File: src/rtl/riscv_pkg.sv
// Shared RV32 constants and the M-extension sequencer state type.
package riscv_pkg;

  localparam logic [6:0] OPCODE_OP     = 7'b0110011;
  localparam logic [6:0] FUNCT7_MULDIV = 7'b0000001;

  localparam logic [2:0] F3_MUL    = 3'd0;
  localparam logic [2:0] F3_MULH   = 3'd1;
  localparam logic [2:0] F3_MULHSU = 3'd2;
  localparam logic [2:0] F3_MULHU  = 3'd3;
  localparam logic [2:0] F3_DIV    = 3'd4;
  localparam logic [2:0] F3_DIVU   = 3'd5;
  localparam logic [2:0] F3_REM    = 3'd6;
  localparam logic [2:0] F3_REMU   = 3'd7;

  typedef enum logic [1:0] {
    IDLE,
    MUL,
    DIV,
    DONE
  } muldiv_state_t;

endpackage

File: src/rtl/muldiv_iter_core.sv
// 64-bit accumulator for unsigned shift-add multiply and restoring divide,
// one step per cycle. Multiply: {hi,lo} = {partial, multiplier}; divide: {rem, quotient}.
module muldiv_iter_core #(
  parameter int XLEN = 32
) (
  input  logic              clk,
  input  logic              rst_n,
  input  logic              i_load,
  input  logic [XLEN-1:0]   i_lo_init,
  input  logic [XLEN-1:0]   i_b,
  input  logic              i_step_mul,
  input  logic              i_step_div,
  output logic [2*XLEN-1:0] o_acc_next
);

  logic [2*XLEN-1:0] r_acc;
  logic [XLEN-1:0]   r_b;

  logic [XLEN:0]     w_sum;
  logic [XLEN-1:0]   w_diff;
  logic              w_ge;

  assign w_sum  = {1'b0, r_acc[2*XLEN-1:XLEN]} + (r_acc[0] ? {1'b0, r_b} : '0);
  // The shifted remainder is XLEN+1 bits wide; its top bit alone means it exceeds the divisor.
  assign w_ge   = r_acc[2*XLEN-1] | (r_acc[2*XLEN-2:XLEN-1] >= r_b);
  assign w_diff = r_acc[2*XLEN-2:XLEN-1] - r_b;

  // NOTE: every output of a combinational block gets a default first so no latch is inferred.
  always_comb begin
    o_acc_next = r_acc;
    if (i_step_mul) begin
      o_acc_next = {w_sum, r_acc[XLEN-1:1]};
    end else if (i_step_div) begin
      o_acc_next = w_ge ? {w_diff, r_acc[XLEN-2:0], 1'b1}
                        : {r_acc[2*XLEN-2:0], 1'b0};
    end
  end

  // NOTE: sequential state uses non-blocking assignments only.
  always_ff @(posedge clk or negedge rst_n) begin
    if (!rst_n) begin
      r_acc <= '0;
      r_b   <= '0;
    end else if (i_load) begin
      r_acc <= {{XLEN{1'b0}}, i_lo_init};
      r_b   <= i_b;
    end else if (i_step_mul || i_step_div) begin
      r_acc <= o_acc_next;
    end
  end

endmodule

File: src/rtl/ex_muldiv_seq.sv
// RV32M iterative multiply/divide sequencer beside the EX stage: decodes M-ops,
// stalls the front of the pipe while iterating and presents the result for one cycle.
module ex_muldiv_seq
  import riscv_pkg::*;
#(
  parameter int XLEN = 32,
  parameter int ITER = 32
) (
  input  logic            clk,
  input  logic            rst_n,
  input  logic            valid_ex,
  input  logic [6:0]      opcode_ex,
  input  logic [2:0]      func3_ex,
  input  logic [6:0]      func7_ex,
  input  logic [XLEN-1:0] rs1_data_ex,
  input  logic [XLEN-1:0] rs2_data_ex,
  input  logic            flush_ex,
  output logic            stall_ex,
  output logic            md_sel_ex,
  output logic [XLEN-1:0] md_result_ex,
  output logic            busy_ex
);

  localparam int CNT_W = $clog2(ITER);
  localparam logic [XLEN-1:0] INT_MIN = {1'b1, {(XLEN-1){1'b0}}};

  muldiv_state_t     r_state, w_state_next;
  logic [CNT_W-1:0]  r_cnt;
  logic [2:0]        r_func3;
  logic              r_neg_res;
  logic              r_neg_rem;
  logic [XLEN-1:0]   r_result;

  logic              w_md_op, w_start, w_is_div, w_last, w_iterating;
  logic              w_a_signed, w_b_signed, w_a_neg, w_b_neg;
  logic [XLEN-1:0]   w_a_mag, w_b_mag;
  logic              w_div_zero, w_div_ovf, w_fast;
  logic [XLEN-1:0]   w_fast_result;
  logic [2*XLEN-1:0] w_acc_next, w_prod;
  logic [XLEN-1:0]   w_quo, w_rem, w_iter_result;

  assign w_md_op  = valid_ex & (opcode_ex == OPCODE_OP) & (func7_ex == FUNCT7_MULDIV);
  assign w_start  = (r_state == IDLE) & w_md_op & ~flush_ex;
  assign w_is_div = func3_ex[2];

  always_comb begin
    w_a_signed = 1'b0;
    w_b_signed = 1'b0;
    case (func3_ex)
      F3_MULH, F3_DIV, F3_REM: begin
        w_a_signed = 1'b1;
        w_b_signed = 1'b1;
      end
      F3_MULHSU: w_a_signed = 1'b1;
      F3_MUL, F3_MULHU, F3_DIVU, F3_REMU: ;
      default: ;
    endcase
  end

  assign w_a_neg = w_a_signed & rs1_data_ex[XLEN-1];
  assign w_b_neg = w_b_signed & rs2_data_ex[XLEN-1];
  assign w_a_mag = w_a_neg ? -rs1_data_ex : rs1_data_ex;
  assign w_b_mag = w_b_neg ? -rs2_data_ex : rs2_data_ex;

  assign w_div_zero = w_is_div & (rs2_data_ex == '0);
  assign w_div_ovf  = ((func3_ex == F3_DIV) | (func3_ex == F3_REM)) &
                      (rs1_data_ex == INT_MIN) & (rs2_data_ex == '1);
  assign w_fast     = w_div_zero | w_div_ovf;
  // func3[1] selects the remainder flavour of the divide group.
  assign w_fast_result = w_div_zero ? (func3_ex[1] ? rs1_data_ex : '1)
                                    : (func3_ex[1] ? '0 : INT_MIN);

  assign w_iterating = (r_state == MUL) | (r_state == DIV);
  assign w_last      = (r_cnt == CNT_W'(ITER - 1));

  muldiv_iter_core #(.XLEN(XLEN)) u_core (
    .clk        (clk),
    .rst_n      (rst_n),
    .i_load     (w_start & ~w_fast),
    .i_lo_init  (w_a_mag),
    .i_b        (w_b_mag),
    .i_step_mul ((r_state == MUL) & ~flush_ex),
    .i_step_div ((r_state == DIV) & ~flush_ex),
    .o_acc_next (w_acc_next)
  );

  // Sign fix is applied to the post-step value so the result lands on entry to DONE.
  assign w_prod = r_neg_res ? -w_acc_next : w_acc_next;
  assign w_quo  = r_neg_res ? -w_acc_next[XLEN-1:0] : w_acc_next[XLEN-1:0];
  assign w_rem  = r_neg_rem ? -w_acc_next[2*XLEN-1:XLEN] : w_acc_next[2*XLEN-1:XLEN];

  always_comb begin
    w_iter_result = w_prod[2*XLEN-1:XLEN];
    if (r_state == DIV) begin
      w_iter_result = r_func3[1] ? w_rem : w_quo;
    end else if (r_func3 == F3_MUL) begin
      w_iter_result = w_prod[XLEN-1:0];
    end
  end

  always_ff @(posedge clk or negedge rst_n) begin
    if (!rst_n) begin
      r_state <= IDLE;
    end else begin
      r_state <= w_state_next;
    end
  end

  always_comb begin
    w_state_next = r_state;
    case (r_state)
      IDLE:     if (w_start) w_state_next = w_fast ? DONE : (w_is_div ? DIV : MUL);
      MUL, DIV: if (w_last)  w_state_next = DONE;
      DONE:     w_state_next = IDLE;
      default:  w_state_next = IDLE;
    endcase
    if (flush_ex) begin
      w_state_next = IDLE;
    end
  end

  always_ff @(posedge clk or negedge rst_n) begin
    if (!rst_n) begin
      r_cnt     <= '0;
      r_func3   <= '0;
      r_neg_res <= 1'b0;
      r_neg_rem <= 1'b0;
      r_result  <= '0;
    end else begin
      if (w_start) begin
        r_func3   <= func3_ex;
        r_neg_res <= w_a_neg ^ w_b_neg;
        r_neg_rem <= w_a_neg;
        if (w_fast) begin
          r_result <= w_fast_result;
        end
      end
      if (w_iterating && !flush_ex && !w_last) begin
        r_cnt <= r_cnt + 1'b1;
      end else begin
        r_cnt <= '0;
      end
      if (w_iterating && !flush_ex && w_last) begin
        r_result <= w_iter_result;
      end
    end
  end

  assign stall_ex     = w_md_op & ~flush_ex & (r_state != DONE);
  assign md_sel_ex    = (r_state == DONE);
  assign busy_ex      = (r_state != IDLE);
  assign md_result_ex = r_result;

endmodule

File: config.mk
export PLATFORM = ihp-sg13g2
export DESIGN_NAME = ex_muldiv_seq
export DESIGN_NICKNAME = d
export VERILOG_FILES = /design/src/rtl/riscv_pkg.sv /design/src/rtl/muldiv_iter_core.sv /design/src/rtl/ex_muldiv_seq.sv
export SDC_FILE = /design/constraint.sdc
export NUM_CORES = 1
export LEC_CHECK = 0
export ABC_CLOCK_PERIOD_IN_PS = 4100
export BUFFER_PORTS_ARGS = -buffer_cell sg13g2_buf_2
export CORE_UTILIZATION = 45
export CTS_BUF_LIST = sg13g2_buf_8
export DETAILED_ROUTE_END_ITERATION = 7
export GPL_TIMING_DRIVEN = 1
export SYNTH_ARGS = -nofsm -noshare
export SYNTH_HDL_FRONTEND = slang
export SYNTH_SLANG_ARGS = --single-unit
export TNS_END_PERCENT = 20
File: constraint.sdc
create_clock -name clk -period 4.1 [get_ports clk]
set_clock_uncertainty 0.05 [all_clocks]
set_input_delay 0.82 -clock clk [delete_from_list [all_inputs] [get_ports clk]]
set_output_delay 0.82 -clock clk [all_outputs]
set_load 0.02 [all_outputs]
==> summary.md, run 1 <==
| Metric | Value |
|---|---|
| Max-Cap Viols | `0` |
| Metal4 WL post-DR | `8.222 mm` |
| Final antenna-violating net count | `0` |
| Seq/Total Area, Yosys | `20.33%` |
| Vias in the first global route | `20.31k` |
| Worst slew margin | `80.40%` |
| Comb power frac | `18.0%` |
| Fin crit share | `93.94%` |
| Fin area | `35210 µm²` |
| Gr ovfl total | `0` |
| Critical Path RT | `4.24 ns` |
| Diodes inserted | `0` |
| Vert. Die Dim | `308.8 µm` |
| Reg power frac | `47.0%` |
| Via count | `21.55k` |
| Minimum clock period | `3.851 ns` |
| Pwr dens | `114.4 nW/µm²` |
| Pins over their fanout limit | `1` |
| Slowest-stage cell, CP | `nor4_1` |
| Failing checks | `fanout limit` |
| Worst-Margin Slew | `0.4915 ns` |
| Boundary Pins | `120` |
| Largest net degree at the start of global routing | `17` |
| Core area | `74330 µm²` |
| WP buf/inv | `5` |
| Port Buffer Count | `119` |
| Number of synthesized register bits | `140` |
| Metal3 routed WL | `42.40 mm` |
| DRT Wirelength | `96.77 mm` |
| DRC | `0` |
| Largest family of logic cells by synthesized area | `simple AND/OR/NAND/NOR gates` |
| P_int | `3.017 mW` |
| CP max stage delay | `0.28 ns` |
| Dpl cell area | `33900 µm²` |
| Iter 0 DRT Violations | `1768` |
| Clock buffer count from CTS | `49` |
| CTS Buffer Depth | `3` |
| Layout area overhead | `4.344%` |
| Slew Limit Fails | `0` |
| Post-DR vias/cell | `7.085` |
| Sink Count | `140` |
| Initial Util | `45.40%` |
| Die area | `95380 µm²` |
| HPWL after DPL | `80.36 mm` |
| First-pass GRT wire length | `145.4 mm` |
| H-tree levels | `5` |
| Main synth FF type | `dfrbpq_1` |
| Syn. warnings | `1` |
| Root buf cell | `buf_8` |
| Run status | `complete, but fails checks` |
| NumNets Final | `3117` |
| Die W | `308.8 µm` |
| Peak supply drop | `3.512 mV` |
| P_sw | `1.007 mW` |
| Mux cell area share after synthesis | `2.850%` |
| Clock-pin slew on the worst setup and hold paths | `0.03 ns` |
| Post-synthesis instance total | `2927` |
| WS Path Type | `primary input to flip-flop` |
| Complex-gate fraction of the synthesized area | `22.70%` |
| Xor and xnor area share after synthesis | `9.593%` |
| # rows | `72` |
| Worst min-delay path category | `flip-flop to flip-flop` |
| Mapped Nets | `3012` |
| Most frequent cells in the layout | `o21ai_1, nand2_1, buf_1` |
| N_taps | `0` |
| Synth cell types | `36` |
| Switching share of total power | `25.01%` |
| CTS tree | `done` |
| WL/cell | `31.81 µm` |
| Worst-path cell chain | `buf_2 > nor4_1 > nand4_1 > nor4_2 > nand3_1 > nor3_2 > nand4_1 > nor3_2 > nand3_1 > buf_4 > nor4_2 > nor2_2 > and2_1 > nor2_1 > buf_8 > buf_1 > a221oi_1 > inv_1` |
| RSZ-0062 raised after global routing | `no` |
| GPL Wtd Cong | `0.5903` |
| Arr. time, crit path | `3.99 ns` |
| Crit path capture type | `flip-flop` |
| Share of cells above drive strength 1 | `7.166%` |
| Peak Freq | `259.6 MHz` |
| Gr usage total | `13.00%` |
| Wire length on Metal2 | `45.85 mm` |
| Post-Syn Area | `33740 µm²` |
| Simple-Gate Fraction of Synth Area | `32.00%` |
| CP top delay family | `simple AND/OR/NAND/NOR gates` |
| Most common cell after layout, fill and taps aside | `o21ai_1` |
| Non-Filler Instances | `3042` |
| Final Setup Violations | `0` |
| Clock share of power | `35.0%` |
| CP startpoint kind | `primary input` |
| Clock latency on the worst-skew pair | `0.32 ns` |
| Final Hold Viols | `0` |
| Pleak | `2565 nW` |
| Placed cells | `2975` |
| Antenna violations before repair | `0` |
| Mapped Avg Cell Area | `11.53 µm²` |
| Max Fanout on Critical Path | `8` |
| DRT Pass-1 Iters | `5` |
==> layer usage <==
metal | track usage [%] | share of wire, %
Metal3 | 20.52 | 44
Metal5 | 0.07238 | 0.31
Metal4 | 1.117 | 8.5
Metal2 | 31.41 | 47
==> power groups by stage <==
| stage | Combinational [mW] | Clock [mW] | Sequential, mW |
|---|---|---|---|
| CTS | 0.711 | 1.40 | 1.89 |
| global route | 0.790 | 1.47 | 1.90 |
| detailed placement | 0.707 | 0 | 1.91 |
| global placement | 0.692 | 0 | 1.91 |
| finish | 0.726 | 1.41 | 1.89 |
| floorplan | 0.527 | 0 | 1.88 |
==> cell type report <==
type	count	area, µm²
Fill cell	4728	39120
Clock inverter	12	65.32
Sequential cell	140	6858
Inverter	145	798.3
Clock buffer	49	1156
Multi-Input combinational cell	2243	22680
Timing Repair Buffer	453	3652
==> cells in the mapped netlist, types with 21 or more instances <==
cell	number	area, µm²
and3_1	26	330.2
buf_4	28	406.4
buf_2	110	997.9
and2_1	59	535.2
nand2b_1	103	934.4
and4_1	26	377.4
a22oi_1	89	965.5
a21o_1	51	647.7
mux2_1	53	961.6
nand4_1	50	544.3
nor3_1	70	635.0
a221oi_1	97	1408
or2_1	30	272.2
inv_1	142	772.9
dfrbpq_1	140	6858
nand3_1	116	1052
xor2_1	66	958.0
nor2_1	244	1771
o21ai_1	342	3103
or4_1	21	304.8
nand2_1	336	2439
buf_1	253	1836
nor4_1	35	381.0
xnor2_1	157	2279
nor2b_1	52	471.7
a21oi_1	163	1479
==> sequential cells by signal, indices dropped and copies added (netlist names) <==
signal,cells
r_cnt,5
md_result_ex,32
u_core.r_b,32
r_state,2
r_neg_res,1
u_core.r_acc,64
r_func3,3
r_neg_rem,1
==> cell families after synthesis <==
logic type	after synthesis
multiplexers	53
AO/OA/AOI/OAI	746
XOR/XNOR	223
AND/OR/NAND/NOR	1221
flip-flops	140
buffers and inverters	544
==> stage by stage <==
stage | setup slack (ns) | hold slack, ns | power, mW | TNS, ns | utilization, %
global placement | -0.4095 | 0.2215 | 2.600 | -31.84 | 45.60
detailed placement | -0.4324 | 0.2328 | 2.614 | -33.87 | 45.60
global route | 0.0008362 | 0.2553 | 4.159 | 0 | 47.37
finish | 0.2485 | 0.2370 | 4.027 | 0 | 47.37
floorplan | 0.5521 | 0.2105 | 2.411 | 0 | -
CTS | 0.1154 | 0.2416 | 4.005 | 0 | 47.26
==> worst register-to-register path: cells and delay by family, from the launching register on <==
| family | cells | stage delay (ns) |
|---|---|---|
| AOI/OAI and AO/OA | 8 | 1.52 |
| and+or+nand+nor | 6 | 1.05 |
| muxes | 2 | 0.39 |
| buffers and inverters | 2 | 0.35 |
| DFF | 1 | 0.30 |
==> worst paths after layout <==
check / to / slack [ns] / cells after the start / start
max in group asynchronous: md_result_ex[18]$_DFFE_PN0P_ / 2.19 / 5 / rst_n
setup reg to reg: md_result_ex[31]$_DFFE_PN0P_ / 0.33 / 18 / u_core.r_acc[0]$_DFFE_PN0P_
hold / removal: u_core.r_acc[11]$_DFFE_PN0P_ / 0.24 / 2 / u_core.r_acc[11]$_DFFE_PN0P_
hold reg to reg: u_core.r_acc[11]$_DFFE_PN0P_ / 0.24 / 2 / u_core.r_acc[11]$_DFFE_PN0P_
min in group asynchronous: u_core.r_acc[21]$_DFFE_PN0P_ / 0.74 / 1 / rst_n
setup / recovery: u_core.r_acc[3]$_DFFE_PN0P_ / 0.25 / 18 / rs1_data_ex[0]
==> what timing repair did <==
item	4_1_cts	5_1_grt
gates cloned	0	0
setup endpoints to repair	28	74
hold buffers	0	0
endpoints found under the hold margin	0	0
pin swaps	0	4
resized for setup	1	2
setup buffers	0	6
Note: power is estimated with default switching activity, not from simulation.
==> inputs of run 2 (changes only) <==
--- a/config.mk
+++ b/config.mk
@@ -11,6 +11,7 @@
 export CTS_BUF_LIST = sg13g2_buf_8
 export DETAILED_ROUTE_END_ITERATION = 7
 export GPL_TIMING_DRIVEN = 1
+export PLACE_DENSITY = 0.7
 export SYNTH_ARGS = -nofsm -noshare
 export SYNTH_HDL_FRONTEND = slang
 export SYNTH_SLANG_ARGS = --single-unit
==> run 2 against run 1 <==
Against the previous run: the flow still finishes with violations (fanout limit); wire length down 1.1%; sequential cell count unchanged; cell count rose by 0.53%; critical path depth increased by 1; design area increased by 0.30%; maximum frequency rose by 1.1%; critical path type unchanged; critical endpoint is now md_result_ex[16]$_DFFE_PN0P_.
==> summary.md, run 2 (same netlist as run 1, synthesis figures left out) <==
| Metric | Value |
|---|---|
| CTS Hold Bufs | `0` |
| H-tree levels | `5` |
| Non-Filler Instances | `3058` |
| Largest net degree at the start of global routing | `17` |
| FF+latch area | `6858 µm²` |
| Worst min-delay path category | `flip-flop to flip-flop` |
| Slowest-stage cell, CP | `nand4_1` |
| Pwr dens | `114.1 nW/µm²` |
| # rows | `72` |
| Top reg by flops | `u_core.r_acc` |
| Crit path capture type | `flip-flop` |
| Core area | `74330 µm²` |
| Initial Util | `45.40%` |
| Port Buffer Count | `119` |
| Failing checks | `fanout limit` |
| Gr ovfl total | `0` |
| Diodes inserted | `0` |
| Run status | `complete, but fails checks` |
| CTS tree | `done` |
| CP top delay family | `simple AND/OR/NAND/NOR gates` |
| Boundary Pins | `120` |
| Final Setup Violations | `0` |
| Sink Count | `140` |
| Via count | `22.09k` |
| Vert. Die Dim | `308.8 µm` |
| Share of cells above drive strength 1 | `7.260%` |
| WP buf/inv | `6` |
| Vias in the first global route | `20.65k` |
| Peak supply drop | `2.776 mV` |
| Post-DR vias/cell | `7.223` |
| Fin area | `35320 µm²` |
| Peak Freq | `262.4 MHz` |
| Layout area overhead | `4.662%` |
| NumNets Final | `3133` |
| CTS Buffer Depth | `3` |
| Minimum clock period | `3.811 ns` |
| Die area | `95380 µm²` |
| Worst slew margin | `77.19%` |
| Max-Cap Viols | `0` |
| Final antenna-violating net count | `0` |
| Arr. time, crit path | `3.94 ns` |
| Gr usage total | `12.84%` |
| Clock latency on the worst-skew pair | `0.32 ns` |
| Worst-path cell chain | `buf_2 > nor4_1 > nand4_1 > nor4_2 > nand3_1 > nor3_2 > nand4_1 > nor3_2 > nand3_1 > buf_4 > nor4_2 > nor2_2 > inv_4 > a21oi_2 > buf_1 > buf_1 > buf_1 > nand2_1 > a22oi_1` |
| Antenna violations before repair | `0` |
| Clock buffer count from CTS | `49` |
| Max Fanout on Critical Path | `8` |
| N_taps | `0` |
| Dpl cell area | `34030 µm²` |
| WL/cell | `31.30 µm` |
| Slew Limit Fails | `0` |
| CP startpoint kind | `primary input` |
| Critical Path RT | `4.23 ns` |
| Die W | `308.8 µm` |
| Fillers | `4621` |
| Final Hold Viols | `0` |
| DRT Pass-1 Iters | `5` |
| CP max stage delay | `0.34 ns` |
| RSZ-0062 raised after global routing | `no` |
| WS Path Type | `primary input to flip-flop` |
| Worst-Margin Slew | `0.5719 ns` |
| Most frequent cells in the layout | `o21ai_1, nand2_1, buf_1` |
| DRT Wirelength | `95.72 mm` |
| Root buf cell | `buf_8` |
| CP most frequent cell | `buf_1` |
| Most common cell after layout, fill and taps aside | `o21ai_1` |
| Placed cells | `2993` |
| Clock-pin slew on the worst setup and hold paths | `0.03 ns` |
| Pins over their fanout limit | `1` |
| Max reg flops | `64` |
| HPWL after DPL | `79.25 mm` |
| DRC | `0` |
| First-pass GRT wire length | `144.9 mm` |
| Fin crit share | `92.95%` |
| Area occupied by multi-input gates | `22670 µm²` |
| GPL Wtd Cong | `0.5995` |
| Iter 0 DRT Violations | `2027` |
| Pleak | `2579 nW` |
[run 2: cell count changes in the layout (fill, tap and decap cells not counted), sizes merged]
cell,delta
buf,+16
[run 2: tightest hold or removal path, stage by stage, from the launching register on]
cell and delay [ns]:
dfrbpq_1 0.18, nand2_1 0.04, nand2_1 0.04
[run 2: repair_timing]
action,CTS,global route
setup endpoints to repair,76,99
setup buffers,0,4
pin swaps,0,2
gates resized for setup,1,0
gates cloned,0,0
[run 2: final timing paths]
check                                             start                      endpoint  slack [ns]  depth (start not counted)
setup / recovery                         rs1_data_ex[0]  md_result_ex[16]$_DFFE_PN0P_        0.29                         19
min in group asynchronous                         rst_n  u_core.r_acc[58]$_DFFE_PN0P_        0.74                          1
hold / removal             u_core.r_acc[11]$_DFFE_PN0P_  u_core.r_acc[11]$_DFFE_PN0P_        0.24                          2
max in group asynchronous                         rst_n        r_func3[2]$_DFFE_PN0P_        2.44                          4
hold reg to reg            u_core.r_acc[11]$_DFFE_PN0P_  u_core.r_acc[11]$_DFFE_PN0P_        0.24                          2
setup reg to reg                 r_state[0]$_DFFE_PN0P_  md_result_ex[27]$_DFFE_PN0P_        0.35                         19
[run 2: area by class of cell]
class	instances	area share [%]
clock buffer	49	3.273
clock inverter	12	0.1849
inverter	145	2.260
multi-input combinational	2243	64.19
sequential	140	19.42
timing repair buffer	469	10.68
[run 2: stage by stage]
step / setup TNS [ns] / utilization [%] / hold WS (ns) / setup slack (ns) / total power [mW]
after CTS: 0 / 47.44 / 0.2352 / 0.09284 / 4.003
after floorplan: 0 / - / 0.2105 / 0.5521 / 2.411
after detailed placement: -48.14 / 45.78 / 0.2280 / -0.4976 / 2.611
after global placement: -38.48 / 45.78 / 0.2217 / -0.4017 / 2.598
final: 0 / 47.51 / 0.2363 / 0.2891 / 4.029
after global routing: 0 / 47.51 / 0.2635 / 0.05290 / 4.159
[run 2: power breakdown]
group | switching, mW | internal, mW
clock | 0.524 | 0.884
sequential | 0.0326 | 1.86
combinational | 0.449 | 0.277
total | 1.01 | 3.02
[run 2: per-layer routing]
metal | up-vias | part of all wire [%] | wire [µm] | global-route usage [%]
Metal1 | 10331 | - | - | -
Metal2 | 10315 | 47 | 44550 | 31.78
Metal3 | 1424 | 42 | 40630 | 19.46
Metal4 | 19 | 11 | 10410 | 1.401
Metal5 | - | 0.14 | 132 | 0
==> inputs of run 3 (changes only) <==
--- a/config.mk
+++ b/config.mk
@@ -7,11 +7,11 @@
 export LEC_CHECK = 0
 export ABC_CLOCK_PERIOD_IN_PS = 4100
 export BUFFER_PORTS_ARGS = -buffer_cell sg13g2_buf_2
-export CORE_UTILIZATION = 45
+export CORE_UTILIZATION = 47
 export CTS_BUF_LIST = sg13g2_buf_8
 export DETAILED_ROUTE_END_ITERATION = 7
 export GPL_TIMING_DRIVEN = 1
-export PLACE_DENSITY = 0.7
+export PLACE_DENSITY = 0.73
 export SYNTH_ARGS = -nofsm -noshare
 export SYNTH_HDL_FRONTEND = slang
 export SYNTH_SLANG_ARGS = --single-unit
==> run 3 against run 2 <==
Against the previous run: the flow still finishes with violations (fanout limit); critical path depth unchanged; register-to-register slack worse by 0.07 ns; non-clock buffer count is 22 lower; cell count decreased by 0.72%; hold slack improved by 0.0082 ns; sequential cell count is the same; design area is 0.70% lower; sequential power hardly changed; critical endpoint is now md_result_ex[27]$_DFFE_PN0P_; highest routed layer unchanged.
==> summary.md, run 3 (same netlist as run 1, synthesis figures left out) <==
| Metric | Value |
|---|---|
| Worst slew margin | `78.55%` |
| NumNets Final | `3111` |
| Port Buffer Count | `119` |
| Failing checks | `fanout limit` |
| Max reg flops | `64` |
| Root buf cell | `buf_8` |
| FF+latch area | `6858 µm²` |
| Peak supply drop | `5.903 mV` |
| Final Hold Viols | `0` |
| Largest net degree at the start of global routing | `17` |
| Wire length on Metal2 | `43.60 mm` |
| Most frequent cells in the layout | `o21ai_1, nand2_1, buf_1` |
| Core area | `70740 µm²` |
| Slew Limit Fails | `0` |
| Diodes inserted | `0` |
| GPL Wtd Cong | `0.5868` |
| Fin crit share | `93.27%` |
| Clock buffer count from CTS | `49` |
| Layout area overhead | `3.930%` |
| Metal3 routed WL | `40.10 mm` |
| Pwr dens | `114.8 nW/µm²` |
| Clock latency on the worst-skew pair | `0.32 ns` |
| Sink Count | `140` |
| Critical Path RT | `4.23 ns` |
| Worst Hold Launch | `md_result_ex[22]$_DFFE_PN0P_` |
| H-tree levels | `5` |
| WL/cell | `31.26 µm` |
| WS Path Type | `flip-flop to flip-flop` |
| DRT Wirelength | `94.89 mm` |
| Final Setup Violations | `0` |
| Max-Cap Viols | `0` |
| Clock-pin slew on the worst setup and hold paths | `0.03 ns` |
| Gr usage total | `13.13%` |
| Fillers | `4339` |
| First-pass GRT wire length | `143.5 mm` |
| # rows | `70` |
| Crit path capture type | `flip-flop` |
| Metal4 WL post-DR | `10.64 mm` |
| DRC | `0` |
| Area occupied by multi-input gates | `22660 µm²` |
| Top reg by flops | `u_core.r_acc` |
| CTS Hold Bufs | `0` |
| Post-CTS sizing | `0` |
| Vias in the first global route | `20.37k` |
| Minimum clock period | `3.824 ns` |
| CTS tree | `done` |
| Hold Worst Slack | `0.2445 ns` |
| Top Layer Used | `Metal5` |
| Boundary Pins | `120` |
| Worst flop-to-flop path startpoint | `u_core.r_b[2]$_DFFE_PN0P_` |
| Via count | `21.99k` |
| Die W | `303.0 µm` |
| Final antenna-violating net count | `0` |
| Initial Util | `47.70%` |
| Arr. time, crit path | `3.96 ns` |
| Run status | `complete, but fails checks` |
| Max Fanout on Critical Path | `8` |
| N_taps | `0` |
| Setup bufs post-CTS | `0` |
| Setup crit start | `u_core.r_b[2]$_DFFE_PN0P_` |
| RSZ-0062 raised after global routing | `no` |
| Pins over their fanout limit | `1` |
| Worst min-delay path category | `flip-flop to flip-flop` |
| Iter 0 DRT Violations | `2087` |
| Share of cells above drive strength 1 | `6.719%` |
| Antenna violations before repair | `0` |
| DRT Pass-1 Iters | `5` |
| Vert. Die Dim | `303.0 µm` |
| Setup TNS | `0 ns` |
| CP startpoint kind | `flip-flop` |
| Post-DR vias/cell | `7.243` |
| Peak Freq | `261.5 MHz` |
| Pleak | `2373 nW` |
| Gr ovfl total | `0` |
| Most common cell after layout, fill and taps aside | `o21ai_1` |
| HPWL after DPL | `78.52 mm` |
| CTS Buffer Depth | `3` |
| Worst-Margin Slew | `0.5377 ns` |
| Die area | `91780 µm²` |
run 3: cell types whose count changed in the layout (fill, tap and decap cells not counted), sizes merged:
cell / change
buf: -22
run 3: critical path: stages, from the launching register on:
cell and delay (ns):
dfrbpq_1 0.25, nor2b_1 0.24, nor3_1 0.09, a22oi_1 0.19
o21ai_1 0.13, nor2_1 0.17, nor3_1 0.11, o21ai_1 0.45
buf_2 0.24, a221oi_1 0.13, nor4_1 0.38, a221oi_1 0.18
nand3_1 0.13, buf_1 0.21, buf_1 0.14, or3_1 0.14
o21ai_1 0.07, mux2_1 0.13, a221oi_1 0.16, a21oi_1 0.09
run 3: cell type report:
class / count / area share [%]
clock buffers: 49 / 3.296
repair buffers: 447 / 10.08
multi-input cells: 2243 / 64.61
flip-flops and latches: 140 / 19.56
inverters: 145 / 2.276
clock inverters: 12 / 0.1862
run 3: per-stage QoR:
stage	area (µm²)	setup slack, ns	power (mW)	util [%]	std cells
after CTS	35070	0.4000	3.993	49.57	3036
after floorplan	33740	0.5521	2.411	-	2927
after detailed placement	33850	0.1236	2.606	47.85	2975
final	35070	0.2761	4.026	49.57	3036
after global routing	35070	0.06632	4.152	49.57	3036
after global placement	33850	0.2626	2.590	47.85	2975
run 3: per-layer routing:
metal,up-vias,GRT usage [%]
Metal5,-,0.07765
Metal4,42,1.648
Metal3,1454,19.83
Metal2,10214,32.41
Metal1,10280,-
run 3: final timing paths:
kind / endpoint / slack (ns) / cells past startpoint
max in group asynchronous: md_result_ex[29]$_DFFE_PN0P_ / 2.36 / 4
worst min-delay path: md_result_ex[22]$_DFFE_PN0P_ / 0.24 / 2
worst max-delay path: md_result_ex[27]$_DFFE_PN0P_ / 0.28 / 19
worst max register to register: md_result_ex[27]$_DFFE_PN0P_ / 0.28 / 19
min in group asynchronous: u_core.r_b[1]$_DFFE_PN0P_ / 0.74 / 1
worst min register to register: md_result_ex[22]$_DFFE_PN0P_ / 0.24 / 2
run 3: power by group:
part | total (mW) | switching [mW] | internal, mW
combinational | 0.725 | 0.452 | 0.273
sequential | 1.89 | 0.0303 | 1.86
clock | 1.41 | 0.524 | 0.884
